File: config.mk
export PLATFORM = ihp-sg13g2
export DESIGN_NAME = count_bcd_display
export DESIGN_NICKNAME = d
export VERILOG_FILES = /design/src/rtl/count_bcd_display.sv
export SDC_FILE = /design/constraint.sdc
export NUM_CORES = 1
export LEC_CHECK = 0
export ABC_AREA = 1
export BUFFER_PORTS_ARGS = -buffer_cell sg13g2_buf_2
export CAP_MARGIN = 20
export CELL_PAD_IN_SITES_DETAIL_PLACEMENT = 0
export CELL_PAD_IN_SITES_GLOBAL_PLACEMENT = 2
export CORE_MARGIN = 35
export CORE_UTILIZATION = 45
export CTS_BUF_LIST = sg13g2_buf_2 sg13g2_buf_4 sg13g2_buf_8
export CTS_CLUSTER_SIZE = 5
export DETAILED_ROUTE_END_ITERATION = 10
export GPL_ROUTABILITY_DRIVEN = 0
export GPL_TIMING_DRIVEN = 1
export PLACE_DENSITY_LB_ADDON = 0.25
export SLEW_MARGIN = 15
export SYNTH_ARGS = -nofsm -noshare
export SYNTH_HDL_FRONTEND = slang
export SYNTH_SLANG_ARGS = --single-unit
export TNS_END_PERCENT = 50
File: constraint.sdc
create_clock -name clk -period 2.4 [get_ports clk]
set_input_delay 0.24 -clock clk [delete_from_list [all_inputs] [get_ports clk]]
set_output_delay 0.24 -clock clk [all_outputs]
set_load 0.05 [all_outputs]
File: src/rtl/count_bcd_display.sv
// Binary 0..99 count -> two BCD digits (sequential double-dabble) -> muxed 7-segment display.
// Latency: digits commit BITS+1 clk edges after a new count is captured; seg/an follow one edge later.
// Backpressure: none; count_in changes during a conversion are ignored and re-sampled when idle.
module count_bcd_display #(
   parameter int BITS           = 7,
   parameter int REFRESH_DIV    = 50000,
   parameter int SEG_ACTIVE_LOW = 1,
   parameter int BLANK_LEADING  = 1
) (
   input  logic            clk,
   input  logic            rst,
   input  logic [BITS-1:0] count_in,
   output logic [6:0]      seg,
   output logic [1:0]      an,
   output logic            busy,
   output logic            ovf
);

   localparam int CW = (REFRESH_DIV > 2) ? $clog2(REFRESH_DIV) : 1;
   localparam int IW = $clog2(BITS + 1);
   localparam logic [6:0] SEG_ZERO = 7'h3F;
   localparam logic [6:0] SEG_RST  = (SEG_ACTIVE_LOW != 0) ? ~SEG_ZERO : SEG_ZERO;
   localparam logic [1:0] AN_RST   = (SEG_ACTIVE_LOW != 0) ? 2'b10 : 2'b01;

   typedef enum logic [1:0] {IDLE, SHIFT, DONE} state_t;

   state_t          state_q, state_d;
   logic [BITS-1:0] last_val_q, last_val_d;
   logic [BITS-1:0] sh_q, sh_d;
   logic [11:0]     bcd_q, bcd_d;
   logic [IW-1:0]   iter_q, iter_d;
   logic [3:0]      tens_q, tens_d, ones_q, ones_d;
   logic            ovf_q, ovf_d, busy_q, busy_d;
   logic [CW-1:0]   ref_q, ref_d;
   logic            sel_q, sel_d;          // 0: ones, 1: tens
   logic [6:0]      seg_q, seg_d;
   logic [1:0]      an_q, an_d;
   logic [11:0]     adj;
   logic [3:0]      digit;
   logic [6:0]      seg_raw;

   function automatic logic [6:0] seg7(input logic [3:0] d);
      logic [6:0] s;
      case (d)
         4'd0:    s = 7'h3F;
         4'd1:    s = 7'h06;
         4'd2:    s = 7'h5B;
         4'd3:    s = 7'h4F;
         4'd4:    s = 7'h66;
         4'd5:    s = 7'h6D;
         4'd6:    s = 7'h7D;
         4'd7:    s = 7'h07;
         4'd8:    s = 7'h7F;
         4'd9:    s = 7'h6F;
         default: s = 7'h40;
      endcase
      return s;
   endfunction

   // Conversion FSM: capture on change, BITS add-3/shift steps, then commit all digits at once.
   always_comb begin
      state_d    = state_q;
      last_val_d = last_val_q;
      sh_d       = sh_q;
      bcd_d      = bcd_q;
      iter_d     = iter_q;
      tens_d     = tens_q;
      ones_d     = ones_q;
      ovf_d      = ovf_q;
      busy_d     = busy_q;
      adj        = bcd_q;
      case (state_q)
         IDLE: begin
            if (count_in != last_val_q) begin
               last_val_d = count_in;
               sh_d       = count_in;
               bcd_d      = '0;
               iter_d     = '0;
               busy_d     = 1'b1;
               state_d    = SHIFT;
            end
         end
         SHIFT: begin
            for (int n = 0; n < 3; n++) begin
               if (adj[n*4 +: 4] >= 4'd5) adj[n*4 +: 4] = adj[n*4 +: 4] + 4'd3;
            end
            bcd_d  = {adj[10:0], sh_q[BITS-1]};
            sh_d   = sh_q << 1;
            iter_d = iter_q + 1'b1;
            if (iter_q == IW'(BITS - 1)) state_d = DONE;
         end
         DONE: begin
            tens_d  = bcd_q[7:4];
            ones_d  = bcd_q[3:0];
            ovf_d   = (bcd_q[11:8] != 4'd0) || (32'(last_val_q) > 32'd99);
            busy_d  = 1'b0;
            state_d = IDLE;
         end
         default: state_d = IDLE;
      endcase
   end

   // Display path: refresh divider toggles the digit select; seg/an registered from committed digits.
   always_comb begin
      ref_d = ref_q + 1'b1;
      sel_d = sel_q;
      if (ref_q == CW'(REFRESH_DIV - 1)) begin
         ref_d = '0;
         sel_d = ~sel_q;
      end
      digit = sel_q ? tens_q : ones_q;
      if (ovf_q)
         seg_raw = 7'h40;
      else if (sel_q && (BLANK_LEADING != 0) && (tens_q == 4'd0))
         seg_raw = 7'h00;
      else
         seg_raw = seg7(digit);
      seg_d = (SEG_ACTIVE_LOW != 0) ? ~seg_raw : seg_raw;
      an_d  = sel_q ? 2'b10 : 2'b01;
      if (SEG_ACTIVE_LOW != 0) an_d = ~an_d;
   end

   // State registers; reset aborts any conversion in flight.
   always_ff @(posedge clk or posedge rst) begin
      if (rst) begin
         state_q    <= IDLE;
         last_val_q <= '0;
         sh_q       <= '0;
         bcd_q      <= '0;
         iter_q     <= '0;
         tens_q     <= '0;
         ones_q     <= '0;
         ovf_q      <= 1'b0;
         busy_q     <= 1'b0;
         ref_q      <= '0;
         sel_q      <= 1'b0;
         seg_q      <= SEG_RST;
         an_q       <= AN_RST;
      end else begin
         state_q    <= state_d;
         last_val_q <= last_val_d;
         sh_q       <= sh_d;
         bcd_q      <= bcd_d;
         iter_q     <= iter_d;
         tens_q     <= tens_d;
         ones_q     <= ones_d;
         ovf_q      <= ovf_d;
         busy_q     <= busy_d;
         ref_q      <= ref_d;
         sel_q      <= sel_d;
         seg_q      <= seg_d;
         an_q       <= an_d;
      end
   end

   assign seg  = seg_q;
   assign an   = an_q;
   assign busy = busy_q;
   assign ovf  = ovf_q;

endmodule
After elaboration in Yosys (flattened, before gate mapping)
Memory sizes are Yosys's and may differ from the RTL's.
Index checks and enable logic that the tools add are counted.
{ "word_totals": {"ff_bits": 67, "out_inout_bits": 11, "latch_bits": 0, "mem_bits_rw": 0, "mem_count": 1, "romBits": 112} }
{ "mem_list": {"columns": ["memory", "words", "width", "rd", "rd_ports_with_merged_regs", "write_ports", "line", "text"], "rows": [
  ["(no name shown)", 16, 7, 1, 0, 0, "44", "case (d)"]
]} }
{ "op_classes": {"reduce_logical": 11, "n_eq_ne": 7, "div_mod_pow": 0, "bitwise": 3, "n_lt_le_gt_ge": 4, "n_addsub": 5, "muxes": 19, "n_mul": 0, "n_shift": 0} }
{ "op_table": {"columns": ["operator", "count"], "rows": [
  ["one-hot mux 12 bit (2 select lines)", 1],
  ["two-way mux 7 bit", 3],
  ["adder 16 x 1 -> 16 bit (second input constant)", 1],
  ["== test 16 bit (second input constant)", 1],
  ["two-way mux 16 bit", 1],
  ["one-hot mux 7 bit (2 select lines)", 1],
  [">= comparator 4 x 3 -> 1 bit (second input constant)", 3],
  ["two-way mux 12 bit", 1],
  ["two-way mux 4 bit", 3],
  ["adder 4 x 2 -> 4 bit (second input constant)", 2],
  ["AND reduction 2 bit", 4],
  ["> comparator 7 bit (second input constant)", 1],
  ["inequality test 7 bit", 1],
  ["NOT 7 bit", 1],
  ["two-way mux 2 bit", 3],
  ["two-way mux 3 bit", 2],
  ["one-hot mux 3 bit (2 select lines)", 1],
  ["logical NOT 4 bit", 1],
  ["inequality test 2 bit (second input constant)", 2],
  ["one-hot mux 2 bit (2 select lines)", 1],
  ["nonzero test 2 bit", 2],
  ["nonzero test 4 bit", 1],
  ["adder 3 x 1 -> 3 bit (second input constant)", 1],
  ["adder 3 x 2 -> 3 bit (second input constant)", 1],
  ["10 further kinds", 10]
]} }

Logic depth before layout (Yosys ltp)
Gate-level depths: netlist of the first run.
{ "logic_depth": {"depth_word": 5, "depth_mapped": 9} }

Least setup slack after synthesis of the first run
Ideal clock, no wire load.
{ "synth_timing": {"kind": "reg-to-reg", "from": "register ref_q[0]", "to": "register ref_q[15]", "synth_period_minus_slack_ns": 1.404, "arrival_time_ns": 1.285, "path_stages_with_launch": 10, "slack_ns": 0.996, "path_cell_list": "dfrbpq_1 > nand2_2 > nor3_2 > nand4_1 > nor3_2 > nand3_1 > nor3_2 > nand2_2 > nand2b_2 > nor2b_2"} }
{ "synth_via": {"elab_chain_len": 2, "word_cells_on_any_way": 3, "cone_classes": "1 x add/sub; 1 x eq/ne; 1 x mux"} }
{ "synth_lines": {"columns": ["element", "line", "text"], "rows": [
  ["start: declaration", "34", "logic [CW-1:0] ref_q, ref_d;"],
  ["start signal: assignment", "149", "ref_q <= ref_d;"],
  ["adder 16 x 1 -> 16 bit or == test 16 bit (tied branches)", "105, 107", null],
  ["two-way mux 16 bit (*)", "107", "if (ref_q == CW'(REFRESH_DIV - 1)) begin"],
  ["via ref_d[15]", "34", null]
]} }
The timed path passes the listed nets; every way through them passes the cells marked *.
A chain may end at the register's enable or synchronous reset.

Worst setup path after layout of the first run
Same ends and word-level chain as after synthesis.

==> results of run 1 <==
## cell usage after synthesis, drive strengths merged
master / count
buf: 7
a21o: 3
nor3: 13
nand2: 34
nor2b: 4
and3: 1
xor2: 7
a22oi: 2
a21oi: 24
nand3: 6
nand4: 3
inv: 52
nand2b: 5
and2: 3
dfrbpq: 67
o21ai: 40
xnor2: 9
nor4: 2
nor2: 38
mux2: 5
nand3b: 3
## logic make-up (layout without fill, tap and decap cells)
logic type      after synthesis  in the layout
mux                           5              5
xor+xnor                     16             16
flops                        67             67
compound gates               69             69
simple gates                112            112
buf+inv                      59            121
## routing by layer
| metal | vias up | share of wire (%) | track usage, % |
|---|---|---|---|
| Metal1 | 1221 | - | - |
| Metal2 | 956 | 52 | 8.40 |
| Metal3 | 19 | 47 | 6.40 |
| Metal4 | 0 | 1.1 | 0 |
| Metal5 | - | 0 | 0 |
## registers in the layout, indices dropped and copies added (netlist names)
| signal | count |
|---|---|
| ref_q | 16 |
| tens_q | 4 |
| state_q | 2 |
| bcd_q | 12 |
| seg | 7 |
| iter_q | 3 |
| last_val_q | 7 |
| ones_q | 4 |
| busy | 1 |
| ovf | 1 |
| an | 2 |
| sh_q | 7 |
| sel_q | 1 |
## final cells by class
cell class                      instances  area, um^2  area share, %
Clock inverter                         13        70.8           1.13
Multi-Input combinational cell        202        1910           30.5
Sequential cell                        67        3280           52.4
Clock buffer                           17         392           6.26
Timing Repair Buffer                   39         319           5.10
Inverter                               52         283           4.52
## per-stage QoR
step                      power, W  cells  hold slack, ns  instance area (um^2)  util [%]
after floorplan            0.00268    328           0.238                  5530         -
after global placement     0.00289    360           0.270                  5800      49.6
after detailed placement   0.00290    360           0.272                  5800      49.6
after CTS                  0.00374    390          0.0880                  6260      53.6
after global routing       0.00392    390          0.0822                  6260      53.6
final                      0.00371    390          0.0984                  6260      53.6
## power breakdown
part / internal (W) / switching (W)
clock network: 0.000518 / 0.000315
registers: 0.00195 / 0.000114
logic: 0.000300 / 0.000510
total: 0.00277 / 0.000939
## worst max-delay path: stages, from the launching register on
cell and delay [ns]:
dfrbpq_1 0.21, nand2_2 0.08, nor3_2 0.14, nand4_1 0.25, nor3_2 0.19, nand3_1 0.22
nor3_2 0.18, nand2_2 0.09, nand2b_2 0.04, nor2b_2 0.09
## placed cells by master, fill, tap and decap left out, types with 2 or more instances in the layout
cell type,netlist,layout
nor4_1,2,2
dfrbpq_1,67,67
nand4_1,3,3
buf_8,0,16
a21oi_1,24,24
o21ai_1,40,40
nor3_1,10,10
xor2_1,7,7
nand2b_1,4,4
a21o_1,3,3
inv_1,52,65
nand2_1,32,32
mux2_1,5,5
xnor2_1,9,9
nor2b_1,3,3
a22oi_1,2,2
buf_1,7,19
nand2_2,2,2
nor3_2,3,3
buf_2,0,20
nand3_1,6,6
nor2_1,38,38
and2_1,3,3
nand3b_1,3,3
## final timing paths
check                                   start  slack (ns)                   endpoint  depth (start not counted)
setup / recovery           ref_q[0]$_DFF_PP0_        0.79        ref_q[15]$_DFF_PP0_                          9
hold / removal                    count_in[6]         0.1  last_val_q[6]$_DFFE_PP0P_                          3
setup reg to reg           ref_q[0]$_DFF_PP0_        0.79        ref_q[15]$_DFF_PP0_                          9
hold reg to reg             sel_q$_DFFE_PP0P_        0.28            an[1]$_DFF_PP1_                          0
max in group asynchronous                 rst        1.52            an[0]$_DFF_PP0_                          5
min in group asynchronous                 rst        0.23      iter_q[2]$_DFFE_PP0P_                          2
==> metrics.yaml, run 1 <==
violations: "max-fanout violations"
clk_latency_ns: 0.33
diodes: 0
taps: 0
clock-root-buffer: "buf_4"
syn-instance-count: 328
fin_skew_ns: 0.00295
cts_tree: "built"
hp-class: "in -> reg"
max-slew-margin-rel_pct: 84.1
wl_metal4_um: 92
ctsHoldBuffers: 0
seq_area_frac_synth_pct: 59.4
pin_count: 20
netlist_area_mm2: 0.00553
syn_nets: 337
synth_comb_area_leader: "simple AND/OR/NAND/NOR gates"
cap_violations: 0
cp-start-kind: "register"
synth_top_area_share_pct: 59.4
arrival_ns: 1.82
antenna_found_initial: 0
critPathKind: "reg -> reg"
cp_max_fo: 5
cts_resized: 0
post-cts-setup-buffers: 0
avgSynthCellArea_um2: 16.8
clock_path_buffers: 2
wl_metal3_um: 3950
wl_per_cell_um: 21.4
initial_core_util_pct: 47.3
fin_nets: 388
timing.final.ws_setup_ns: 0.792
drv_slew: 0
p_leak_nw: 370
worst_pin_slew_ns: 0.398
drc_errors: 0
synth_area_leader_cell: "dfrbpq_1"
period_needed_ns: 1.61
grt_max_degree: 17
pre_cts_ws_ns: 0.726
cts_buffers: 17
die_h_um: 181
synth_xor_area_share_pct: 4.20
power_density_mw_per_mm2: 593
via_count: 2196
gr-usage-all-layers_pct: 3.65
htree_levels: 4
period_share_pct: 67.0
synth-compound-area-share_pct: 11.6
grt_overflow: 0
cp.required_ns: 2.61
ys_ff_latch: 67
status: "finished, violations left"
hold_violations: 0
syn_to_final_growth_pct: 13.2
setup_viol: 0
drtIter0Drc: 62
layout-drive-gt1-share_pct: 11.3
crit_path_end_kind: "register"
synth_cell_types: 25
max_freq_mhz: 622
ir_drop_uv: 7430
port-buffer-count: 19
first_pass_iters: 4
antenna_left: 0
synth.top_cells.by_area: "dfrbpq_1 59%, o21ai_1 6.6%, inv_1 5.1%"
viasPerCell: 5.63
drv_fanout: 1
clkTransAtPathRegs_ns: 0.03
drt-total-wl_um: 8360
fill_cells: 673
grt_setup_unrepaired: "false"
coreArea_mm2: 0.0117
wl_metal2_um: 4310
synth-simple-area-share_pct: 17.1
die_w_um: 181
hpwlAfterDp_um: 6240
cts.sinks: 67
fp-row-count: 28
die-area_mm2: 0.0327
synth.area.mux_share_pct: 1.64
yosysWarningCount: 1
grt_pass1_wl_um: 13800
finalSetupTns_ns: 0
grt_pass1_vias: 2321
(Power assumes the default switching activity.)
==> inputs of run 2 (changes only) <==
--- a/config.mk
+++ b/config.mk
@@ -11,7 +11,7 @@
 export CELL_PAD_IN_SITES_DETAIL_PLACEMENT = 0
 export CELL_PAD_IN_SITES_GLOBAL_PLACEMENT = 2
 export CORE_MARGIN = 35
-export CORE_UTILIZATION = 45
+export CORE_UTILIZATION = 37
 export CTS_BUF_LIST = sg13g2_buf_2 sg13g2_buf_4 sg13g2_buf_8
 export CTS_CLUSTER_SIZE = 5
 export DETAILED_ROUTE_END_ITERATION = 10
==> constraint.sdc (replaced) <==
create_clock -name clk -period 1.4 [get_ports clk]
set_input_delay 0.14 -clock clk [delete_from_list [all_inputs] [get_ports clk]]
set_output_delay 0.14 -clock clk [all_outputs]
set_load 0.05 [all_outputs]
==> metrics.yaml, run 2 (synthesis gave the netlist of run 1 again) <==
antenna_found_initial: 0
layout-drive-gt1-share_pct: 12.6
grt_max_degree: 17
clk_latency_ns: 0.33
layout_common_cells: "66 x dfrbpq_1, 64 x inv_1, 40 x o21ai_1"
fin_nets: 403
hp-class: "in -> reg"
drv_slew: 0
multi_input_area_mm2: 0.00192
clock-root-buffer: "buf_4"
cp.required_ns: 1.61
gr-usage-all-layers_pct: 3.34
wl_metal3_um: 3820
arrival_ns: 1.51
fin_skew_ns: 0.00616
power_density_mw_per_mm2: 999
final_util_pct: 44.8
first_pass_iters: 4
cts.sinks: 67
hold-worst-slack_ns: 0.0221
hpwlAfterDp_um: 6430
initial_core_util_pct: 38.7
seq_area_mm2: 0.00328
period_needed_ns: 1.30
diodes: 0
hold_violations: 0
p_leak_nw: 521
violations: "max-fanout violations"
cap_violations: 0
worst_pin_slew_ns: 0.327
drv_fanout: 1
grt_overflow: 0
period_share_pct: 93.0
grt_pass1_vias: 2384
syn_to_final_growth_pct: 15.9
largest_reg_flops: 16
cts_tree: "built"
drc_errors: 0
wl_per_cell_um: 21.2
top_regs: "ref_q (16), bcd_q (12)"
fp-row-count: 31
crit_path_end_kind: "register"
cp_max_fo: 7
grt_setup_unrepaired: "false"
drt-total-wl_um: 8580
ir_drop_uv: 11500
wl_metal2_um: 4760
cts_buffers: 17
cp-start-kind: "input pin"
htree_levels: 4
pin_count: 20
layout_commonest_cell: "dfrbpq_1"
grt_pass1_wl_um: 14200
clock_path_buffers: 2
coreArea_mm2: 0.0143
fill_cells: 878
antenna_left: 0
die-area_mm2: 0.0369
taps: 0
setup_viol: 0
die_h_um: 192
wl_metal4_um: 3
via_count: 2249
viasPerCell: 5.55
max-slew-margin-rel_pct: 87.0
top_register: "ref_q"
clkTransAtPathRegs_ns: 0.03
max_freq_mhz: 768
drtIter0Drc: 35
port-buffer-count: 19
critPathKind: "in -> reg"
status: "finished, violations left"
p_total_w: 0.00640
die_w_um: 192
==> run 2: cell types whose count changed in the layout (fill, tap and decap cells not counted), sizes merged <==
cell / before / now
dlygate4sd3: 0 / 2
buf: 56 / 69
==> run 2: final timing paths <==
kind	start	to	slack [ns]	cells past startpoint
setup / recovery	count_in[5]	last_val_q[2]$_DFFE_PP0P_	0.1	9
hold / removal	count_in[0]	last_val_q[0]$_DFFE_PP0P_	0.02	3
setup reg to reg	last_val_q[3]$_DFFE_PP0P_	last_val_q[2]$_DFFE_PP0P_	0.16	7
hold reg to reg	ref_q[0]$_DFF_PP0_	ref_q[0]$_DFF_PP0_	0.26	1
max in group asynchronous	rst	sh_q[1]$_DFFE_PP0P_	0.90	4
min in group asynchronous	rst	ref_q[14]$_DFF_PP0_	0.04	2
==> run 2: area by class of cell <==
type | count | area share [%]
Clock inverter | 13 | 1.10
Inverter | 52 | 4.45
Clock buffer | 17 | 6.12
Multi-Input combinational cell | 202 | 29.9
Timing Repair Buffer | 54 | 7.14
Sequential cell | 67 | 51.3
==> run 2: report_power, final <==
part           switching [W]  internal, W
clock network       0.000555     0.000887
logic               0.000885     0.000528
registers           0.000194      0.00335
==> run 2: critical path, cell delays in order <==
cell	delay, ns
dlygate4sd3_1	0.36
buf_2	0.09
xor2_1	0.10
nor4_1	0.15
nand4_1	0.14
nand2_1	0.11
nor2_2	0.10
buf_1	0.16
mux2_1	0.16
==> run 2: per-layer routing <==
metal	vias to the layer above	track usage, %	part of all wire (%)
Metal1	1261	-	-
Metal2	986	7.90	55
Metal3	2	5.69	45
Metal4	0	0	0.035
Metal5	-	0	0
==> run 2: per-stage QoR <==
stage | setup slack [ns] | cells | area (um^2) | setup TNS, ns
finish | 0.0974 | 405 | 6410 | 0
global route | 0.000589 | 405 | 6410 | 0
CTS | 0.0339 | 404 | 6390 | 0
detailed placement | 0.0521 | 372 | 5890 | 0
global placement | 0.0577 | 372 | 5890 | 0
floorplan | -0.00430 | 328 | 5530 | -0.00430
==> run 2: timing repair <==
action | in CTS | in global routing
setup buffers | 0 | 1
hold buffers | 2 | 0
gates resized for setup | 0 | 3
endpoints found under the hold margin | 2 | 0
setup endpoints to repair | 0 | 24
==> inputs of run 3 (changes only) <==
--- a/config.mk
+++ b/config.mk
@@ -5,13 +5,12 @@
 export SDC_FILE = /design/constraint.sdc
 export NUM_CORES = 1
 export LEC_CHECK = 0
-export ABC_AREA = 1
 export BUFFER_PORTS_ARGS = -buffer_cell sg13g2_buf_2
 export CAP_MARGIN = 20
 export CELL_PAD_IN_SITES_DETAIL_PLACEMENT = 0
 export CELL_PAD_IN_SITES_GLOBAL_PLACEMENT = 2
 export CORE_MARGIN = 35
-export CORE_UTILIZATION = 37
+export CORE_UTILIZATION = 39
 export CTS_BUF_LIST = sg13g2_buf_2 sg13g2_buf_4 sg13g2_buf_8
 export CTS_CLUSTER_SIZE = 5
 export DETAILED_ROUTE_END_ITERATION = 10
==> metrics.yaml, run 3 <==
synthFlopType: "dfrbpq_1"
clock-root-buffer: "buf_4"
yosysWarningCount: 1
fp-row-count: 31
max-slew-margin-rel_pct: 87.8
die_w_um: 192
status: "finished, violations left"
initial_core_util_pct: 40.9
wl_metal4_um: 27
clock_path_buffers: 2
syn-instance-count: 308
gr-usage-all-layers_pct: 3.49
drc_errors: 0
finalSetupTns_ns: 0
power_density_mw_per_mm2: 1030
cts_resized: 0
period_share_pct: 87.1
hp-class: "in -> reg"
slowest_stage: "dlygate4sd3_1"
diodes: 0
grt_pass1_wl_um: 14500
layout_common_cells: "67 x dfrbpq_1, 32 x inv_1, 32 x o21ai_1"
dp.cells: 342
die_h_um: 192
coreArea_mm2: 0.0143
clkTransAtPathRegs_ns: 0.03
port-buffer-count: 19
viasPerCell: 5.89
cts_tree: "built"
seq_area_mm2: 0.00328
pre_cts_ws_ns: 0.201
arrival_ns: 1.44
via_count: 2214
hpwlAfterDp_um: 6560
multi_input_area_mm2: 0.00234
hold_violations: 0
synth_cell_types: 28
seq_area_frac_synth_pct: 56.2
avgSynthCellArea_um2: 19.0
drt-total-wl_um: 9040
top_regs: "ref_q (16), bcd_q (12)"
synth_top_area_share_pct: 56.2
taps: 0
layout_commonest_cell: "dfrbpq_1"
cts.sinks: 67
ir_drop_uv: 17000
fin_nets: 374
hold-worst-slack_ns: 0.0199
layout-drive-gt1-share_pct: 14.4
antenna_left: 0
fill_cells: 841
crit_path_end_kind: "register"
htree_levels: 4
wl_metal2_um: 4870
cap_violations: 0
die-area_mm2: 0.0370
ys_ff_latch: 67
grt_pass1_vias: 2331
largest_reg_flops: 16
cp.required_ns: 1.62
wl_metal3_um: 4150
path_buf_inv: 3
max_stage_delay_ns: 0.36
synth_area_leader_cell: "dfrbpq_1"
period_needed_ns: 1.22
critPathTopFamily: "buffers and inverters"
violations: "max-fanout violations"
syn_nets: 317
layout.cells.non_filler: 376
max_freq_mhz: 820
critPathKind: "in -> reg"
drv_fanout: 1
p_leak_nw: 512
first_pass_iters: 4
fin_skew_ns: 0.00355
final_util_pct: 46.6
grt_overflow: 0
cts_buffers: 17
top_register: "ref_q"
synth_common_cells: "67 x dfrbpq_1, 32 x o21ai_1, 26 x nor2_1"
drv_slew: 0
setup_viol: 0
drtIter0Drc: 55
netlist_area_mm2: 0.00584
grt_max_degree: 17
synth.top_cells.by_area: "dfrbpq_1 56%, mux2_1 6.5%, o21ai_1 5.0%"
syn_to_final_growth_pct: 14.1
cp_max_fo: 8
crit_chain: "dlygate4sd3_1, buf_2, xor2_1, nor4_2, a21oi_2, buf_1, mux2_2"
worst_pin_slew_ns: 0.305
post-synth-top-count-cell: "dfrbpq_1"
wl_per_cell_um: 24.0
clk_latency_ns: 0.33
antenna_found_initial: 0
pin_count: 20
cp-start-kind: "input pin"
grt_setup_unrepaired: "false"
timing.final.ws_setup_ns: 0.180
## run 3: timing repair
action | 4_1_cts | 5_1_grt
hold buffers | 1 | 3
endpoints found under the hold margin | 1 | 3
setup buffers | 0 | 0
## run 3: cells by family after synthesis
family,Yosys count,share of synthesized area [%]
xor gates and xnor gates,25,6.22
DFF,67,56.2
buffers and inverters,32,3.79
muxes,27,8.58
AOI/OAI and AO/OA,60,10.1
and+or+nand+nor,97,15.1
## run 3: layout make-up
class / count / area share, %
Inverter: 20 / 1.66
Timing Repair Buffer: 50 / 7.08
Multi-Input combinational cell: 209 / 35.0
Sequential cell: 67 / 49.3
Clock buffer: 17 / 5.88
Clock inverter: 13 / 1.06
## run 3: where the power goes
group / internal, W / total, W / switching (W)
Clock: 0.000889 / 0.00144 / 0.000552
Combinational: 0.000814 / 0.00177 / 0.000954
Sequential: 0.00340 / 0.00366 / 0.000260
Total: 0.00511 / 0.00687 / 0.00177
## run 3: per-layer routing
metal   vias to the layer above  GRT usage, %  part of all wire (%)
Metal1                     1230             -                     -
Metal3                       10          5.82                    46
Metal2                      974          8.39                    54
Metal5                        -             0                     0
Metal4                        0             0                  0.30
## run 3: worst register-to-register path: cells and delay by family (launching register included)
kind | cells | stage delay [ns]
AND/OR/NAND/NOR | 3 | 0.72
XOR/XNOR | 1 | 0.10
flip-flops | 1 | 0.22
## run 3: stage by stage
step / cell area, um^2 / power [W]
3_3_place_gp: 6130 / 0.00547
6_report: 6660 / 0.00687
2_1_floorplan: 5840 / 0.00501
3_5_place_dp: 6130 / 0.00548
4_1_cts: 6610 / 0.00695
5_1_grt: 6660 / 0.00723
## run 3: final timing paths
path / from / endpoint / slack [ns] / cells past startpoint
max reg2reg: ref_q[0]$_DFF_PP0_ / ref_q[13]$_DFF_PP0_ / 0.24 / 4
max in group asynchronous: rst / sh_q[2]$_DFFE_PP0P_ / 0.92 / 4
min in group asynchronous: rst / iter_q[1]$_DFFE_PP0P_ / 0.10 / 2
min: count_in[6] / last_val_q[6]$_DFFE_PP0P_ / 0.02 / 2
min reg2reg: ones_q[3]$_DFFE_PP0P_ / ones_q[3]$_DFFE_PP0P_ / 0.28 / 2
max: count_in[0] / sh_q[6]$_DFFE_PP0P_ / 0.18 / 7
